File: src/rtl/bcd_counter_n.sv
// -----------------------------------------------------------------------------
// bcd_counter_n
//
// Parametrised multi-digit up/down BCD counter. DIGITS cascaded decade stages,
// each counting 0..9, with ripple carry/borrow between digits, parallel load,
// per-digit terminal flags and cascade outputs for chaining instances.
//
// Build option:
//   BCD_SATURATE_EN  (undefined by default)
//     undefined : inc at all-9s wraps to all-0s, dec at all-0s wraps to all-9s
//     defined   : inc at all-9s holds all-9s, dec at all-0s holds all-0s;
//                 carry_out / borrow_out still pulse on the blocked step
//
// Parameters:
//   DIGITS      number of BCD digits (1..8); counter width is 4*DIGITS
//
// Ports:
//   clock       system clock, all state on rising edge
//   reset       synchronous, active-high; clears Count to 0
//   inc         count-up enable, one step per cycle while high
//   dec         count-down enable, one step per cycle while high
//   load        parallel load strobe (priority below reset, above inc/dec)
//   load_val    BCD value loaded when load=1; digit 0 in [3:0]; digits > 9
//               are stored as 0
//   Count       registered BCD count; digit 0 in [3:0]
//   digit_eq_9  bit i set when digit i == 9 (decoded from Count)
//   digit_eq_0  bit i set when digit i == 0 (decoded from Count)
//   carry_out   combinational: an up-step from all-9s happens this cycle
//   borrow_out  combinational: a down-step from all-0s happens this cycle
//
// Cascade handshake: carry_out/borrow_out are single-cycle strobes that are
// valid in the same cycle as the causing inc/dec; the downstream instance
// samples them as its inc/dec on the same rising edge the upstream wraps.
// There is no back-pressure.
// -----------------------------------------------------------------------------
module bcd_counter_n #(
    parameter int DIGITS = 4
) (
    input  logic                clock,
    input  logic                reset,
    input  logic                inc,
    input  logic                dec,
    input  logic                load,
    input  logic [4*DIGITS-1:0] load_val,
    output logic [4*DIGITS-1:0] Count,
    output logic [DIGITS-1:0]   digit_eq_9,
    output logic [DIGITS-1:0]   digit_eq_0,
    output logic                carry_out,
    output logic                borrow_out
);

    localparam int W = 4 * DIGITS;

    // Qualified step requests: reset and load both pre-empt counting.
    logic step_up;
    logic step_dn;
    // Step actually applied to Count (differs only in the saturating build).
    logic apply_up;
    logic apply_dn;

    logic full;
    logic empty;

    // up_en[i]: digits 0..i-1 are all 9, so digit i takes part in an up-step.
    // dn_en[i]: digits 0..i-1 are all 0, so digit i takes part in a down-step.
    logic [DIGITS-1:0] up_en;
    logic [DIGITS-1:0] dn_en;

    logic [W-1:0] load_fix;
    logic [W-1:0] up_val;
    logic [W-1:0] dn_val;

    // -------------------------------------------------------------------------
    // Per-digit terminal decode from the registered count only.
    // -------------------------------------------------------------------------
    always_comb begin : digit_decode
        digit_eq_9 = '0;
        digit_eq_0 = '0;
        for (int i = 0; i < DIGITS; i++) begin
            digit_eq_9[i] = (Count[4*i +: 4] == 4'd9);
            digit_eq_0[i] = (Count[4*i +: 4] == 4'd0);
        end
    end

    assign full  = &digit_eq_9;
    assign empty = &digit_eq_0;

    assign step_up = inc & ~dec & ~load & ~reset;
    assign step_dn = dec & ~inc & ~load & ~reset;

    assign carry_out  = step_up & full;
    assign borrow_out = step_dn & empty;

`ifdef BCD_SATURATE_EN
    // Block the step that would wrap; the cascade strobes above still fire
    // so an upstream overflow attempt remains visible.
    assign apply_up = step_up & ~full;
    assign apply_dn = step_dn & ~empty;
`else
    assign apply_up = step_up;
    assign apply_dn = step_dn;
`endif

    // -------------------------------------------------------------------------
    // Ripple enables. Written as a running AND so the whole chain is a single
    // combinational prefix that closes within one clock.
    // -------------------------------------------------------------------------
    always_comb begin : ripple_enables
        logic run9;
        logic run0;
        run9  = 1'b1;
        run0  = 1'b1;
        up_en = '0;
        dn_en = '0;
        for (int i = 0; i < DIGITS; i++) begin
            up_en[i] = run9;
            dn_en[i] = run0;
            run9     = run9 & digit_eq_9[i];
            run0     = run0 & digit_eq_0[i];
        end
    end

    // -------------------------------------------------------------------------
    // Candidate next values for each operation, computed digit by digit.
    // A digit that steps past 9 (up) or below 0 (down) rolls to 0 / 9; with
    // every digit rolling this produces the default-build wrap-around.
    // -------------------------------------------------------------------------
    always_comb begin : next_values
        logic [3:0] d;
        logic [3:0] lv;
        d        = '0;
        lv       = '0;
        load_fix = '0;
        up_val   = '0;
        dn_val   = '0;
        for (int i = 0; i < DIGITS; i++) begin
            d  = Count[4*i +: 4];
            lv = load_val[4*i +: 4];

            // Non-BCD load digits are squashed to 0 so Count stays legal.
            load_fix[4*i +: 4] = (lv > 4'd9) ? 4'd0 : lv;

            if (!up_en[i]) begin
                up_val[4*i +: 4] = d;
            end else if (d == 4'd9) begin
                up_val[4*i +: 4] = 4'd0;
            end else begin
                up_val[4*i +: 4] = d + 4'd1;
            end

            if (!dn_en[i]) begin
                dn_val[4*i +: 4] = d;
            end else if (d == 4'd0) begin
                dn_val[4*i +: 4] = 4'd9;
            end else begin
                dn_val[4*i +: 4] = d - 4'd1;
            end
        end
    end

    // -------------------------------------------------------------------------
    // Count register: reset > load > up > down > hold.
    // inc=dec=1 leaves both apply_* low and therefore holds.
    // -------------------------------------------------------------------------
    always_ff @(posedge clock) begin
        if (reset) begin
            Count <= '0;
        end else if (load) begin
            Count <= load_fix;
        end else if (apply_up) begin
            Count <= up_val;
        end else if (apply_dn) begin
            Count <= dn_val;
        end
    end

endmodule
File: config.mk
export PLATFORM = asap7
export DESIGN_NAME = bcd_counter_n
export DESIGN_NICKNAME = d
export VERILOG_FILES = /design/src/rtl/bcd_counter_n.sv
export SDC_FILE = /design/constraint.sdc
export NUM_CORES = 1
export LEC_CHECK = 0
export BUFFER_PORTS_ARGS = -buffer_cell BUFx4_ASAP7_75t_R
export CORE_ASPECT_RATIO = 1.75
export CORE_UTILIZATION = 40
export CORNER = BC
export CTS_CLUSTER_DIAMETER = 10
export DETAILED_ROUTE_END_ITERATION = 8
export RECOVER_POWER = 50
export SLEW_MARGIN = 20
export SYNTH_ARGS = -nofsm -noshare
export SYNTH_HDL_FRONTEND = slang
export SYNTH_SLANG_ARGS = --single-unit
File: constraint.sdc
# times in ps, capacitances in fF
create_clock -name clock -period 351 [get_ports clock]
set_input_delay 17.55 -clock clock [delete_from_list [all_inputs] [get_ports clock]]
set_output_delay 17.55 -clock clock [all_outputs]
set_load 1 [all_outputs]
==> summary.md, run 1 <==
| Metric | Value |
|---|---|
| Result of the run | completed |
| Final setup margin | 113.7 ps |
| Worst Max-Slew Pin Slew | 119.0 ps |
| Largest vdd supply drop | about 1.7 mV |
| Most frequent cells after synthesis | 25 x INVx1_ASAP7_75t_R, 20 x AND3x1_ASAP7_75t_R, 19 x NAND2x1_ASAP7_75t_R |
| Maximum number of buffers from clock root to sink | 2 |
| Post-synth net total | approximately 260 |
| Global-route wire length before repair | 948 µm |
| DR top layer | M5 |
| Layout area overhead | 18.88% |
| Total iterations of the first detailed-routing run | 4 |
| Flip-flop cell with the highest count after synthesis | DFFHQNx1_ASAP7_75t_R |
| Startpoint-to-endpoint class of the critical path | reg -> out |
| Most flop-heavy register | Count |
| Max Clock Freq | 4.214 GHz |
| Post-route standard cell area excluding fillers | 30.47 µm² |
| Number of cells after detailed placement | 332 |
| Drt via density | between 6 and 7 |
| All-layer global routing usage | just over 7% |
| End of the worst register-to-register path | Count[8] |
| Remaining design rule violation count | 0 |
| Lkg Pwr | about 19 nW |
| Worst setup EP type | output port |
| Cell type of the slowest stage on the worst timing path | DFFHQNx1_ASAP7_75t_R |
| Routed via count | about 2,200 |
| Final estimated routing congestion in global placement | around 0.52 |
| Share of flip-flops with an asynchronous set or reset after synthesis | 0% |
| Max_slew headroom | 62.80% |
| Final period util | 67.61% |
| Max-slew violation count | 0 |
| Max Cap Violations | 0 |
| Worst slack after detailed placement | 108.6 ps |
| Post CTS Setup Buffer Count | 0 |
| Hold Path Sink | Count[6] |
| Number of buffers inserted by port buffering | 46 |
| Total Negative Setup Slacks | 0 ps |
| Registers with the highest flip-flop counts | Count (16) |
| Yosys cell types | 34 |
| Routed length per placed instance | between 1.5 and 2 µm |
| Wl on M2 | 205 µm |
| Unrepaired setup endpoints after global routing | false |
| Startpoint of the lowest-slack hold path | reset |
| Cell area after technology mapping | between 20 and 30 µm² |
| Most frequent cell after synthesis | INVx1_ASAP7_75t_R |
| Pwr Density | 9371 nW/µm² |
| Final instance count without filler cells | approximately 340 |
| Initial Utilization | about two fifths |
| Insertion delay of the later-clocked pin in the worst-skew pair | 33 ps |
| Placed Instance Area | 30.33 µm² |
| Routed M3 length | 292 µm |
| Die X-Extent | 8.051 µm |
| Number of stages on the worst hold path | 2 |
| Class of the most critical hold timing path | in -> reg |
| Number of violations reported at the end of detailed-routing iteration 0 | 30 |
| Cell taking the most area after synthesis | DFFHQNx1_ASAP7_75t_R |
| FP Rows | 38 |
| Half-perimeter wire length after placement | between 400 and 500 µm |
| Area of the die | 101.4 µm² |
| Critical Path Start Type | flip-flop |
| Total overflow reported by the global router | 0 |
| Warning count from the yosys run | 1 |
| Chip height | 12.59 µm |
| Number of endpoints with negative hold slack in the final report | 0 |
| Share of layout cells above drive strength 1 | 37.45% |
| Max FFs per register | 16 |
| Launching point of the worst reg2reg path | Count[4] |
| Total power | 0.2856 mW |
| Chain of cells forming the critical path | AND4x1, AND3x1, AND5x1, BUFx4 |
| Synthesized area per cell | 0.1091 µm² |
| Synthesized instance count | around 240 |
| Depth of the CTS H-tree | 1 |
| Largest net degree at the start of global routing | 24 |
| Count of pins on the block boundary | 47 |
| Post-layout net count | 282 |
| Clock skew after layout | 2.456 ps |
| Clock Pin Slew Worst Setup and Hold Paths | ~21 ps |
| Antenna violation net count after detailed routing | 0 |
| FF-to-FF path depth | 6 |
| Number of global-route vias before repair | 2,158 |
| Flops & latches, synth | 16 |
| Reg-to-reg setup timing slack | 123 ps |
| Clock buffers created by TritonCTS | 3 |
| Top area cells in the synthesized netlist | DFFHQNx1_ASAP7_75t_R 18%, AND3x1_ASAP7_75t_R 6.8%, NAND2x1_ASAP7_75t_R 6.5% |
| Synth top area share | 18.20% |
| TritonCTS Sinks | 16 |
| Total M4 wirelength after detailed routing | 46 µm |
| Total inserted antenna cells | 0 |
| Worst stage delay on the critical path | 67 ps |
| Finish-stage setup viols | 0 |
| Final critical-path required period | 237.3 ps |
| Worst EP arrival | ~220 ps |
| Placeable core region | 61.50 µm² |
| Critical Path RT | 333 ps |
| Portion of the post-synthesis area used by sequential elements | between 15 and 20% |
| Clock root cell | BUFx2_ASAP7_75t_R |
| Number of buffers inserted by hold repair at cts | 0 |
| CTS tree | done |
| Crit Path Max Fanout | 11 |
| Wire length after detailed routing | 573 µm |
| Post-cts resize count | 0 |
==> where the power goes <==
group	switching, mW	internal (mW)
Clock	0.0222	0.0117
Combinational	0.0641	0.0868
Sequential	0.0194	0.0814
==> through the flow <==
stage	hold WS, ps	utilization (%)
6_report	3.476	49.55
5_1_grt	2.962	49.55
4_1_cts	2.196	49.67
3_5_place_dp	39.68	49.31
3_3_place_gp	39.21	49.31
2_1_floorplan	24.40	-
==> logic make-up (layout without fill, tap and decap cells) <==
| logic type | after synthesis | in the layout | synth area share, % |
|---|---|---|---|
| buffers and inverters | 56 | 80 | 14.33 |
| XOR/XNOR | 10 | 10 | 6.257 |
| flip-flops | 16 | 16 | 18.20 |
| AO/OA/AOI/OAI | 57 | 57 | 25.94 |
| AND/OR/NAND/NOR | 96 | 96 | 35.27 |
==> cells in the final DEF (no fill, tap or decap), types with 2 or more instances in the layout <==
master | synthesis | final
AO32x1_ASAP7_75t_R | 3 | 3
AND2x2_ASAP7_75t_R | 6 | 6
INVx2_ASAP7_75t_R | 5 | 2
INVx1_ASAP7_75t_R | 25 | 28
OR3x1_ASAP7_75t_R | 10 | 10
BUFx2_ASAP7_75t_R | 14 | 4
NAND2x1_ASAP7_75t_R | 19 | 19
NOR3x1_ASAP7_75t_R | 2 | 2
AND4x1_ASAP7_75t_R | 9 | 9
AO21x1_ASAP7_75t_R | 12 | 12
BUFx4_ASAP7_75t_R | 0 | 45
AND5x1_ASAP7_75t_R | 2 | 2
OA211x2_ASAP7_75t_R | 12 | 12
AOI21x1_ASAP7_75t_R | 2 | 2
OR2x2_ASAP7_75t_R | 4 | 4
OA21x2_ASAP7_75t_R | 10 | 10
AOI211x1_ASAP7_75t_R | 2 | 2
NOR2x1_ASAP7_75t_R | 10 | 10
AND3x1_ASAP7_75t_R | 20 | 20
OR4x1_ASAP7_75t_R | 10 | 10
XNOR2x2_ASAP7_75t_R | 9 | 9
OAI21x1_ASAP7_75t_R | 4 | 4
AO22x1_ASAP7_75t_R | 2 | 2
DFFHQNx1_ASAP7_75t_R | 16 | 16
AO221x1_ASAP7_75t_R | 8 | 8
==> area by class of cell <==
type                       instances  area (µm²)
clock buffer                       3      0.2187
fill                             374       31.03
inverter                          31       1.414
multi-input combinational        163       17.29
sequential                        16       4.666
tap                               76       2.216
timing repair buffer              46       4.666
==> routing by layer <==
layer / global-route usage [%] / vias up
M7: 0 / -
M6: 0 / 0
M5: 2.911 / 0
M4: 2.050 / 28
M3: 15.45 / 107
M2: 13.66 / 1171
M1: - / 881
==> critical path: cells and delay by family (launching register included) <==
kind,cells,cell delay (ps)
flops,1,67
buf+inv,1,19
simple gates,3,99
==> worst max path at each step <==
stage | startpoint | end | slack, ps | depth (start not counted)
after floorplan | Count[1] | Count[8] | 147 | 8
after global placement | load | Count[8] | 109 | 6
after detailed placement | load | Count[8] | 109 | 6
after CTS | Count[4] | borrow_out | 114 | 4
after global routing | Count[4] | borrow_out | 107 | 4
final | Count[4] | borrow_out | 114 | 4
Power figures use the tool's default switching activity.
==> run 2, diff against run 1 <==
--- a/config.mk
+++ b/config.mk
@@ -5,12 +5,14 @@
 export SDC_FILE = /design/constraint.sdc
 export NUM_CORES = 1
 export LEC_CHECK = 0
+export ABC_AREA = 1
 export BUFFER_PORTS_ARGS = -buffer_cell BUFx4_ASAP7_75t_R
 export CORE_ASPECT_RATIO = 1.75
 export CORE_UTILIZATION = 40
 export CORNER = BC
 export CTS_CLUSTER_DIAMETER = 10
 export DETAILED_ROUTE_END_ITERATION = 8
+export PLACE_DENSITY = 0.65
 export RECOVER_POWER = 50
 export SLEW_MARGIN = 20
 export SYNTH_ARGS = -nofsm -noshare
==> constraint.sdc (replaced) <==
# times in ps, capacitances in fF
create_clock -name clock -period 210 [get_ports clock]
set_input_delay 10.5 -clock clock [delete_from_list [all_inputs] [get_ports clock]]
set_output_delay 10.5 -clock clock [all_outputs]
set_load 1 [all_outputs]
==> run 2 against run 1 <==
Compared with the run above: final area rose by 13%; clock skew shrank 1.6 ps; largest power group unchanged; global-route usage up 0.21 points; sequential power rose by 49%; sequential share of layout area is 1.7 points lower; critical path depth is the same; setup slack worse by 110 ps.
==> summary.md, run 2 <==
| Metric | Value |
|---|---|
| Result of the run | completed |
| Cell area after technology mapping | 27.85 µm² (+8.6%) |
| Leading cell types in the layout, fill and taps excluded | 49 x BUFx4_ASAP7_75t_R, 31 x INVx1_ASAP7_75t_R, 30 x NAND2x1_ASAP7_75t_R, 30 x NOR2x1_ASAP7_75t_R, 23 x OAI21x1_ASAP7_75t_R |
| Wire length after detailed routing | 591 µm (+3.1%) |
| Max FFs per register | 16 (unchanged) |
| Final period util | 96.05% |
| Chip height | 13.04 µm (+3.6%) |
| Remaining design rule violation count | 0 (unchanged) |
| Largest net degree at the start of global routing | 14 (-42%) |
| Total iterations of the first detailed-routing run | 2 (-2) |
| Worst stage delay on the critical path | 48 ps (-19 ps) |
| Clock skew after layout | 0.9007 ps (-1.555 ps) |
| Cell type of the slowest stage on the worst timing path | DFFHQNx1_ASAP7_75t_R |
| Drt via density | 5.716 (-12%) |
| Count of pins on the block boundary | 47 (unchanged) |
| Worst EP arrival | 191 ps (-29 ps) |
| Largest family of logic cells by synthesized area | simple AND/OR/NAND/NOR gates |
| Layout area overhead | 23.51% |
| Critical Path Start Type | flip-flop |
| Critical Path RT | 200 ps (-134 ps) |
| CTS tree | done |
| TritonCTS Sinks | 16 (unchanged) |
| Worst path buffer plus inverter count | 2 (+1) |
| Basic-gate share of the synthesized area counting and, or, nand and nor cells | 35.86% (+0.60 points) |
| Chain of cells forming the critical path | INVx1, AND4x1, AND4x1, BUFx4 |
| Cell taking the most area after synthesis | DFFHQNx1_ASAP7_75t_R |
| Total inserted antenna cells | 0 (unchanged) |
| Final estimated routing congestion in global placement | 0.5041 (-3.5%) |
| Dominant delay contributor by cell family on the critical path | simple AND/OR/NAND/NOR gates |
| Synthesized area per cell | 0.1096 µm² (+0.52%) |
| Number of violations reported at the end of detailed-routing iteration 0 | 9 (-70%) |
| Final critical-path required period | 201.7 ps |
| Portion of the post-synthesis area used by sequential elements | 16.75% (-1.4 points) |
| Routed via count | 2,155 (-1.5%) |
| Maximum number of buffers from clock root to sink | 2 (unchanged) |
| Share of flip-flops with an asynchronous set or reset after synthesis | 0% (unchanged) |
| Clock Pin Slew Worst Setup and Hold Paths | 15 ps (-6 ps) |
| Startpoint-to-endpoint class of the critical path | reg -> out |
| Registers with the highest flip-flop counts | Count (16) |
| Pwr Density | 13,760 nW/µm² (+47%) |
| Finish-stage setup viols | 0 (unchanged) |
| Initial Utilization | 41.16% (-0.52 points) |
| Share of layout cells above drive strength 1 | 34.68% (-2.8 points) |
| Clock buffers created by TritonCTS | 3 (unchanged) |
| Depth of the CTS H-tree | 1 (unchanged) |
| Crit Path Max Fanout | 4 (-7) |
| FP Rows | 40 (+5.3%) |
| Total power | 0.4734 mW (+66%) |
| Unrepaired setup endpoints after global routing | false |
| Antenna violation net count after detailed routing | 0 (unchanged) |
| Top area cells in the synthesized netlist | DFFHQNx1_ASAP7_75t_R 17%, OAI21x1_ASAP7_75t_R 9.6%, NAND2x1_ASAP7_75t_R 9.4% |
| Number of cells after detailed placement | 371 (+12%) |
| Max Clock Freq | between 4 and 5 GHz |
| Number of endpoints with negative hold slack in the final report | 0 (unchanged) |
| Global-route wire length before repair | 969 µm (+2.2%) |
| Insertion delay of the later-clocked pin in the worst-skew pair | 38 ps (+5 ps) |
| Total overflow reported by the global router | 0 (unchanged) |
| Largest vdd supply drop | 3.214 mV (+95%) |
| Most used cell along the critical path | AND4x1_ASAP7_75t_R |
| All-layer global routing usage | 7.248% (+0.21 points) |
| Half-perimeter wire length after placement | 515.7 µm (+17%) |
| Synth top area share | 16.75% (-1.4 points) |
| Worst hold slack after final layout | 2.380 ps (-1.096 ps) |
| Routed length per placed instance | 1.568 µm (-8.3%) |
| Area of the die | 108.3 µm² (+6.9%) |
| Synthesized instance count | 254 (+8.1%) |
| Post-route standard cell area excluding fillers | 34.39 µm² (+13%) |
| Warning count from the yosys run | 1 (unchanged) |
| Post-synth net total | 275 (+7.4%) |
| Max-slew violation count | 0 (unchanged) |
| Number of global-route vias before repair | 2,187 (+1.3%) |
| Worst Max-Slew Pin Slew | 96.21 ps (-22.82 ps) |
| Most flop-heavy register | Count |
| Max Cap Violations | 0 (unchanged) |
| Number of buffers inserted by port buffering | 46 (unchanged) |
| Flops & latches, synth | 16 (unchanged) |
| Placeable core region | 67.65 µm² (+10%) |
| Final instance count without filler cells | 377 (+13%) |
| Yosys cell types | 31 (-8.8%) |
| Lkg Pwr | 20.87 nW (+9.8%) |
| Post-layout net count | 320 (+13%) |
| Worst setup EP type | output port |
| Most frequent cells after synthesis | 30 x INVx1_ASAP7_75t_R, 30 x NAND2x1_ASAP7_75t_R, 29 x NOR2x1_ASAP7_75t_R |
| Leading cell type in the layout, fill and taps excluded | BUFx4_ASAP7_75t_R |
| Filler Cell Count | 403 (+7.8%) |
| Die X-Extent | 8.307 µm (+3.2%) |
| Total Negative Setup Slacks | 0 ps (unchanged) |
| Parity-gate share of the synthesized area counting xor and xnor cells | 4.607% (-1.6 points) |
| Reg-to-reg setup timing slack | 19 ps (-104 ps) |
| Placed Instance Area | 33.93 µm² (+12%) |
| Clock root cell | BUFx4_ASAP7_75t_R |
| Flip-flop cell with the highest count after synthesis | DFFHQNx1_ASAP7_75t_R |
| Post-synthesis compound-gate area fraction | 30.79% (+4.8 points) |
| Class of the most critical hold timing path | in -> reg |
| Adder and majority gate portion of the synthesized area | 0% (unchanged) |
| Max_slew headroom | 69.94% (+7.1 points) |
[run 2: worst paths after layout]
check,cells after the start,end,startpoint
worst max-delay path,4,carry_out,Count[11]
worst min register to register,2,Count[3],Count[3]
worst max register to register,9,Count[11],Count[1]
worst min-delay path,4,Count[4],load_val[4]
[run 2: logic make-up (layout without fill, tap and decap cells)]
| family | count (synthesis) | after routing |
|---|---|---|
| buffers and inverters | 54 | 97 |
| AO/OA/AOI/OAI | 76 | 76 |
| flip-flops | 16 | 16 |
| AND/OR/NAND/NOR | 100 | 100 |
| XOR/XNOR | 8 | 8 |
[run 2: report_power, final]
| group | internal, mW | switching (mW) | total [mW] |
|---|---|---|---|
| Sequential | 0.131 | 0.0191 | 0.150 |
| Clock | 0.0344 | 0.0391 | 0.0735 |
| Combinational | 0.116 | 0.135 | 0.250 |
| Total | 0.281 | 0.193 | 0.473 |
[run 2: worst register-to-register path: cells and delay by family (launching register included)]
kind,cells,stage delay (ps)
AOI/OAI and AO/OA,1,10
buffers and inverters,1,16
DFF,1,53
and+or+nand+nor,7,106
[run 2: layout make-up]
cell class,count,area [µm²],area share (%)
flip-flops and latches,16,4.680,13.61
clock buffers,3,0.3062,0.8902
multi-input cells,184,19.79,57.52
well taps,80,2.333,6.783
inverters,40,1.939,5.638
repair buffers,54,5.351,15.56
[run 2: repair_timing]
action,in CTS,in global routing
setup buffers,2,0
hold buffers,1,0
hold endpoints to repair,2,0
gates resized for setup,1,1
setup endpoints to repair,1,1
[run 2: per-layer routing]
metal | wire length (µm) | part of all wire (%) | track usage, % | up-vias
M7 | 0 | 0 | 0 | -
M6 | 0 | 0 | 0 | 0
M5 | 31 | 5.2 | 3.223 | 0
M4 | 34 | 5.8 | 1.708 | 29
M3 | 348 | 59 | 17.74 | 87
M2 | 177 | 30 | 12.09 | 1131
M1 | - | - | - | 908
[run 2: per-stage QoR]
stage / utilization (%) / setup slack [ps]
2_1_floorplan: - / 27.28
5_1_grt: 50.84 / 1.741
6_report: 50.84 / 8.305
4_1_cts: 50.99 / 3.023
3_3_place_gp: 50.15 / 21.98
3_5_place_dp: 50.15 / 19.18
==> run 3, diff against run 2 <==
--- a/config.mk
+++ b/config.mk
@@ -5,14 +5,14 @@
 export SDC_FILE = /design/constraint.sdc
 export NUM_CORES = 1
 export LEC_CHECK = 0
-export ABC_AREA = 1
+export ABC_AREA = 0
 export BUFFER_PORTS_ARGS = -buffer_cell BUFx4_ASAP7_75t_R
 export CORE_ASPECT_RATIO = 1.75
 export CORE_UTILIZATION = 40
 export CORNER = BC
 export CTS_CLUSTER_DIAMETER = 10
 export DETAILED_ROUTE_END_ITERATION = 8
-export PLACE_DENSITY = 0.65
+export PLACE_DENSITY = 0.66
 export RECOVER_POWER = 50
 export SLEW_MARGIN = 20
 export SYNTH_ARGS = -nofsm -noshare
==> run 3 against run 2 <==
Compared with the run above: utilization rose by 5.4 points; power rose by 16%; final area increased by 0.59%; critical path depth is 2 higher; global-route usage grew 0.59 points; sequential power about the same; die area down 6.4%; largest cell class unchanged; register-to-register slack got worse by 9 ps; sequential cell count did not move.
==> summary.md, run 3 (synthesis gave the netlist of run 1 again) <==
| Metric | Value |
|---|---|
| CTS tree | done |
| Wl on M2 | 224 µm (+27%) |
| FP Rows | 38 (-5.0%) |
| Max_slew headroom | 78.04% (+8.1 points) |
| Critical Path RT | 200 ps (about the same) |
| Final Core Density | 56.26% (+5.4 points) |
| Drt via density | 6.336 (+11%) |
| Logic gate share of total power | 59.7% (+6.8 points) |
| Placed Instance Area | 33.07 µm² (-2.5%) |
| Share of layout cells above drive strength 1 | 49.01% (+14 points) |
| Clock skew after layout | 2.429 ps (+1.528 ps) |
| Depth of the CTS H-tree | 1 (unchanged) |
| Crit path depth | 6 (+2) |
| Area of the die | 101.4 µm² (-6.4%) |
| Critical Path Start Type | flip-flop |
| Share of total power in the clock network | 12.7% (-2.8 points) |
| Clock buffers created by TritonCTS | 3 (unchanged) |
| Max Clock Freq | 4.850 GHz (-2.2%) |
| Antenna violation net count after detailed routing | 0 (unchanged) |
| Die X-Extent | 8.051 µm (-3.1%) |
| Filler Cell Count | 387 (-4.0%) |
| Max-slew violation count | 0 (unchanged) |
| Class of the most critical hold timing path | in -> reg |
| Number of endpoints with negative hold slack in the final report | 0 (unchanged) |
| Largest net degree at the start of global routing | 15 (+1) |
| Final critical-path required period | 206.2 ps (+4.509 ps) |
| Placeable core region | 61.50 µm² (-9.1%) |
| Clock root cell | BUFx2_ASAP7_75t_R |
| Initial Utilization | 41.68% (+0.52 points) |
| Cell type of the slowest stage on the worst timing path | DFFHQNx1_ASAP7_75t_R |
| Worst EP arrival | 196 ps (+5 ps) |
| Leading cell types in the layout, fill and taps excluded | 45 x BUFx4_ASAP7_75t_R, 31 x BUFx3_ASAP7_75t_R, 25 x INVx1_ASAP7_75t_R |
| Worst setup EP type | output port |
| Post-layout net count | 324 (+1.3%) |
| Startpoint-to-endpoint class of the critical path | reg -> out |
| Leading cell type in the layout, fill and taps excluded | BUFx4_ASAP7_75t_R |
| Wire length after detailed routing | 632 µm (+6.9%) |
| Routed via count | 2,395 (+11%) |
| Number of global-route vias before repair | 2,383 (+9.0%) |
| Number of stages on the worst hold path | 3 (-1) |
| Total inserted antenna cells | 0 (unchanged) |
| Global-route wire length before repair | 1058 µm (+9.2%) |
| Insertion delay of the later-clocked pin in the worst-skew pair | 33 ps (-5 ps) |
| Number of violations reported at the end of detailed-routing iteration 0 | 85 (+76) |
| Registers with the highest flip-flop counts | Count (16) |
| Count of pins on the block boundary | 47 (unchanged) |
| Number of buffers inserted by port buffering | 46 (unchanged) |
| Area taken by multi-input logic gates | 17.50 µm² (-12%) |
| FF-to-FF path depth | 7 (-2) |
| Worst Max-Slew Pin Slew | 70.28 ps (-25.92 ps) |
| Clock Pin Slew Worst Setup and Hold Paths | 21 ps (+6 ps) |
| Chain of cells forming the critical path | BUFx3, INVx1, AND4x1, BUFx3, AND5x1, BUFx4 |
| Max Cap Violations | 0 (unchanged) |
| Max FFs per register | 16 (unchanged) |
| Most used cell along the critical path | BUFx3_ASAP7_75t_R |
| Largest vdd supply drop | 3.478 mV (+8.2%) |
| TritonCTS Sinks | 16 (unchanged) |
| Crit Path Max Fanout | 4 (unchanged) |
| Pwr Density | 15,900 nW/µm² (+15%) |
| Cell Int Power | 0.3562 mW (+27%) |
| Total overflow reported by the global router | 0 (unchanged) |
| All-layer global routing usage | 7.836% (+0.59 points) |
| Total M4 wirelength after detailed routing | 40 µm (+18%) |
| Maximum number of buffers from clock root to sink | 2 (unchanged) |
| Layout area overhead | 34.98% |
| Final estimated routing congestion in global placement | 0.5261 (+4.4%) |
| Chip height | 12.59 µm (-3.4%) |
| Sequential power share | 27.6% (-4.0 points) |
| Post-route standard cell area excluding fillers | 34.60 µm² (+0.59%) |
| Switching power | 0.1937 mW (+0.56%) |
| Routed M3 length | 342 µm (-1.7%) |
| Dominant delay contributor by cell family on the critical path | buffers and inverters |
| Result of the run | completed |
| Remaining design rule violation count | 0 (unchanged) |
| Sequential cell area in the final layout | 4.695 µm² (+0.31%) |
| Switching part of the total power | 35.23% (-5.5 points) |
| Half-perimeter wire length after placement | 502.1 µm (-2.6%) |
| Worst stage delay on the critical path | 41 ps (-7 ps) |
| Routed length per placed instance | 1.672 µm (+6.7%) |
| Most flop-heavy register | Count |
| Lkg Pwr | 23.31 nW (+12%) |
| Total iterations of the first detailed-routing run | 3 (+1) |
| Worst path buffer plus inverter count | 4 (+2) |
| Finish-stage setup viols | 0 (unchanged) |
| Final period util | 98.19% (+2.1 points) |
==> run 3: final timing paths <==
check	startpoint	to	slack, ps
setup / recovery	Count[11]	carry_out	4
hold / removal	load_val[6]	Count[6]	1
setup reg to reg	Count[7]	Count[8]	10
hold reg to reg	Count[6]	Count[6]	63
==> run 3: tightest hold or removal path, delay by kind of cell <==
| family | cells | cell delay (ps) |
|---|---|---|
| AO/OA/AOI/OAI | 2 | 19 |
| buffers and inverters | 1 | 17 |
==> run 3: power by group through the flow <==
stage / sequential, mW / combinational [mW] / clock, mW
floorplan: 0.151 / 0.224 / 0
global placement: 0.158 / 0.307 / 0
detailed placement: 0.158 / 0.308 / 0
CTS: 0.152 / 0.322 / 0.0702
global route: 0.153 / 0.344 / 0.0735
finish: 0.152 / 0.329 / 0.0698
==> run 3: per-layer routing <==
| metal | up-vias | GRT usage (%) | part of all wire (%) |
|---|---|---|---|
| M5 | 0 | 2.747 | 4.0 |
| M4 | 27 | 1.286 | 6.3 |
| M6 | 0 | 0 | 0 |
| M2 | 1284 | 15.30 | 35 |
| M1 | 966 | - | - |
| M3 | 118 | 18.22 | 54 |
| M7 | - | 0 | 0 |
==> run 3: final cells by class <==
cell class                      instances  area share, %
Sequential cell                        16          13.57
Inverter                               31          4.214
Timing Repair Buffer                   88          24.27
Clock buffer                            4         0.9692
Tap cell                               76          6.405
Multi-Input combinational cell        163          50.57
==> run 3: what timing repair did <==
item / 4_1_cts / 5_1_grt
setup buffers: 6 / 5
pin swaps: 2 / 1
hold buffers: 1 / 0
endpoints found under the setup margin: 2 / 2
endpoints found under the hold margin: 1 / 0
resized for setup: 2 / 5
==> run 3: through the flow <==
step	power (mW)	worst slack (ps)	TNS, ps	std cells	hold WS, ps
6_report	0.5499	3.796	0	378	0.9847
5_1_grt	0.5698	-0.9032	-0.9032	378	1.310
4_1_cts	0.5440	1.644	0	373	0.8221
3_5_place_dp	0.4659	10.37	0	362	35.43
3_3_place_gp	0.4657	12.05	0	362	35.58
2_1_floorplan	0.3753	5.988	0	235	17.35
